==> config.mk <==
export PLATFORM = ihp-sg13g2
export DESIGN_NAME = grf_writeback
export DESIGN_NICKNAME = d
export VERILOG_FILES = /design/src/rtl/grf_writeback.sv
export SDC_FILE = /design/constraint.sdc
export NUM_CORES = 2
export LEC_CHECK = 0
export BUFFER_PORTS_ARGS = -buffer_cell sg13g2_buf_2
export CELL_PAD_IN_SITES_DETAIL_PLACEMENT = 0
export CELL_PAD_IN_SITES_GLOBAL_PLACEMENT = 1
export CORE_ASPECT_RATIO = 0.75
export CORE_MARGIN = 35
export CORE_UTILIZATION = 30
export DETAILED_ROUTE_END_ITERATION = 12
export PLACE_DENSITY = 0.61
export SLEW_MARGIN = 20
export SYNTH_ARGS = -nofsm -noshare
export SYNTH_HDL_FRONTEND = slang
export SYNTH_SLANG_ARGS = --single-unit
==> constraint.sdc <==
create_clock -name clk -period 5.5 [get_ports clk]
set_input_delay 0.55 -clock clk [delete_from_list [all_inputs] [get_ports clk]]
set_output_delay 0.55 -clock clk [all_outputs]
set_load 0.1 [all_outputs]
==> src/rtl/grf_writeback.sv <==
// Write-back stage: decodes the W instruction, commits to the 32x32 GPR file,
// serves two D-stage read ports with same-cycle bypass, and traces commits.
module grf_writeback (
    input  logic        clk,
    input  logic        reset,
    input  logic [31:0] W_instr,
    input  logic [31:0] W_pc,
    input  logic [31:0] W_alu,
    input  logic [31:0] W_dm,
    input  logic [4:0]  D_ra1,
    input  logic [4:0]  D_ra2,
    output logic [31:0] D_rd1,
    output logic [31:0] D_rd2,
    output logic [4:0]  W_wa,
    output logic [31:0] W_wd,
    output logic        commit_valid,
    output logic [31:0] commit_pc,
    output logic [4:0]  commit_reg,
    output logic [31:0] commit_data,
    output logic [31:0] retired
);

    logic [31:0] regs [32];
    logic [5:0]  op;
    logic [5:0]  funct;
    logic [4:0]  dest;
    logic [31:0] data;
    logic        we;

    assign op    = W_instr[31:26];
    assign funct = W_instr[5:0];

    always_comb begin
        dest = '0;
        data = '0;
        // an all-zero word is a bubble even though it decodes as sll
        if (W_instr != '0) begin
            case (op)
                6'h00: begin
                    if (funct == 6'h21 || funct == 6'h23) begin
                        dest = W_instr[15:11];
                        data = W_alu;
                    end
                end
                6'h0d, 6'h0f: begin
                    dest = W_instr[20:16];
                    data = W_alu;
                end
                6'h23: begin
                    dest = W_instr[20:16];
                    data = W_dm;
                end
                6'h03: begin
                    dest = 5'd31;
                    data = W_pc + 32'd8;
                end
                default: begin
                    dest = '0;
                    data = '0;
                end
            endcase
        end
    end

    assign we   = (dest != '0);
    assign W_wa = dest;
    assign W_wd = we ? data : '0;

    function automatic logic [31:0] read_port(input logic [4:0] ra);
        logic [31:0] v;
        if (ra == '0)
            v = '0;
        else if (we && ra == W_wa)
            v = W_wd;
        else
            v = regs[ra];
        return v;
    endfunction

    always_comb begin
        D_rd1 = read_port(D_ra1);
        D_rd2 = read_port(D_ra2);
    end

    always_ff @(posedge clk) begin
        if (!reset) begin
            for (int i = 0; i < 32; i++)
                regs[i] <= '0;
            commit_valid <= 1'b0;
            commit_pc    <= '0;
            commit_reg   <= '0;
            commit_data  <= '0;
            retired      <= '0;
        end else begin
            if (we)
                regs[W_wa] <= W_wd;
            commit_valid <= we;
            commit_pc    <= we ? W_pc : '0;
            commit_reg   <= W_wa;
            commit_data  <= W_wd;
            if (W_instr != '0)
                retired <= retired + 32'd1;
        end
    end

endmodule

==> impl_metrics.yaml <==
finish:
  areaGrowthSynthToFinish_pct: 12.7
  multi_input_area_um2: 53500
  largest_register_ffs: 992
  drive_gt1_share_pct: 9.40
  regArea_um2: 53600
  nets: 7430
  fillers: 24800
  final_cells: 7314
  final_cell_mix: "dfrbpq_1 (1,094), tiehi (1,094), buf_1 (822)"
  top_register: "regs"
placed_design:
  routabilityCongestion: 0.546
  dpl.hpwl_um: 286000
  place_inst: 7110
  io_buffer_count: 342
setup_path:
  path_class: "input port to primary output"
  worstPathRequired_ns: 4.95
  crit_fanout: 8
  endpoint_kind: "primary output"
  critPathLaunchType: "input port"
  arrival_ns: 4.02
sta:
  fin_skew_ns: 0.0139
  drv_fanout: 0
  rsz0062_at_grt: "no"
  period_share_pct: 83.1
  slew_viol_final: 0
  tns_ns: 0
  clock.fmax_ghz: 0.219
  setup_viol: 0
  finalHoldViolCount: 0
  relSlewSlack_pct: 51.0
  tightestPinTransition_ns: 1.23
  fin_crit_ns: 4.57
grt:
  grt_max_degree: 9
  globalRouteOverflowTotal: 0
  antenna_found_initial: 4
  grt_pass1_vias: 50600
  track_usage_pct: 9.04
  grt_pass1_wl_um: 486000
pwr:
  p_total_mw: 20.1
  p_leak_nw: 16900
  vdd_drop_max_mv: 3.55
  p_per_area_nw_per_um2: 150
floorplan:
  io_pins: 343
  num_rows: 143
  core_um2: 394000
  die_width_um: 799
  num_tap_cells: 0
  die_h_um: 617
  dieArea_um2: 492000
  start_util_pct: 30.3
cts:
  clock_path_buffers: 4
  cts_resized: 0
  clock_sinks: 1094
  cts_buffers: 178
  clk_pin_slew_ns: 0.02
  cts_hold_buffers: 0
  htree_levels: 5
  postCtsSetupBuffers: 0
  cts_tree: "done"
  cts_root_buf: "buf_16"
  insertion_delay_ns: 0.41
run_status:
  status: "finished, final reports clean"
route:
  first_pass_iters: 5
  num_vias: 48600
  drt_iter0_markers: 2591
  wl_metal3_um: 193000
  dr_wl_metal4_um: 6830
  wirelength_metal2_um: 158000
  drc: 0
  wl_um: 358000
  ant_nets: 0
  via_per_inst: 6.64
  wire_per_inst_um: 49.0
synth:
  synth-seq-area-share_pct: 44.9
  syn_area_um2: 119000
  yosysUniqueCellTypes: 41
  ys_warn_count: 1
  yosys-top-cells-area: "dfrbpq_1 (45%), mux4_1 (14%), mux2_1 (11%), o21ai_1 (5.0%), nand3_1 (4.9%)"
  syn_avg_cell_area_um2: 21.5
  synth_top_area_cell: "dfrbpq_1"
  syn_inst: 5552
  yosysTopAreaCellShare_pct: 44.9
  ys_ff_latch: 1094
worst_hold_path:
  hold_class: "flop to flop"
job:
  cap_violations: 0
==> synthesized netlist by cell type <==
master    number
a21oi_1       53
nor4_1        13
nor3_1        11
buf_16        68
buf_1        289
xnor2_1       25
nand4_1       39
and3_2         1
nor4_2         4
buf_8        175
nand2_1       78
xor2_1        31
dfrbpq_1    1094
inv_4         25
nor2_1       124
o21ai_1      652
inv_2         11
or2_1         12
nand2b_1      10
nand2_2       33
buf_2        118
nand2b_2       3
a221oi_1      94
a22oi_1       96
a21oi_2        4
nor2_2        16
nor3_2         3
tiehi          1
nand3b_1       3
buf_4         92
mux2_1       725
or4_1          9
and4_1        14
nand3_1      646
or3_1          3
and3_1         8
a21o_1         9
nor2b_1        4
inv_1         56
mux4_1       446
and2_1       454
==> critical path: stages <==
cell      delay [ns]
buf_2           0.09
nor2_2          0.12
nand4_1         0.51
a22oi_1         0.47
nand3b_1        0.16
nand4_1         0.14
nor4_2          0.88
buf_4           0.46
buf_8           0.14
buf_1           0.13
mux2_1          0.23
buf_16          0.12
==> kinds of logic (layout without fill, tap and decap cells) <==
logic type	count (synthesis)	after routing	synth area share, %
and+or+nand+nor	1488	1488	11.4
muxes	1171	1171	25.2
DFF	1094	1094	44.9
AOI/OAI and AO/OA	908	908	7.51
buffers and inverters	834	1501	10.4
xor gates and xnor gates	56	56	0.680
other	1	1096	0.00607
==> routing by layer <==
layer   vias to the layer above  share of wire [%]  global-route usage, %
Metal5                        -              0.087                0.00612
Metal1                    24100                  -                      -
Metal4                       35                1.9                  0.110
Metal3                      926                 54                   17.8
Metal2                    23500                 44                   18.1
==> worst paths after layout <==
check                                   from      endpoint  slack [ns]  depth (start not counted)
worst min register to register  regs[14][15]  regs[14][15]        0.30                          2
worst max register to register    retired[5]   retired[31]        3.67                          7
worst max-delay path             W_instr[30]      D_rd1[4]        0.93                         12
worst min-delay path            regs[14][15]  regs[14][15]        0.30                          2
==> final cells by class <==
cell class | count | area share (%)
Tie cell | 1094 | 5.90
Inverter | 92 | 0.488
Clock buffer | 201 | 6.77
Multi-Input combinational cell | 3623 | 39.7
Timing Repair Buffer | 1207 | 7.29
Antenna cell | 2 | 0.00808
Sequential cell | 1094 | 39.8
Clock inverter | 1 | 0.00539
==> where the power goes <==
group / switching, mW / internal (mW)
Clock: 2.77 / 5.32
Sequential: 0.00283 / 10.8
Combinational: 0.725 / 0.516
==> stage by stage <==
step | area [µm²] | hold WS (ns) | setup WS, ns | utilization, %
floorplan | 127000 | 0.276 | 2.35 | -
global placement | 126000 | 0.286 | 1.01 | 31.9
detailed placement | 126000 | 0.292 | 0.943 | 31.9
CTS | 135000 | 0.148 | 0.938 | 34.2
global route | 135000 | 0.169 | 0.762 | 34.2
finish | 135000 | 0.296 | 0.932 | 34.2
(Power assumes the default switching activity.)
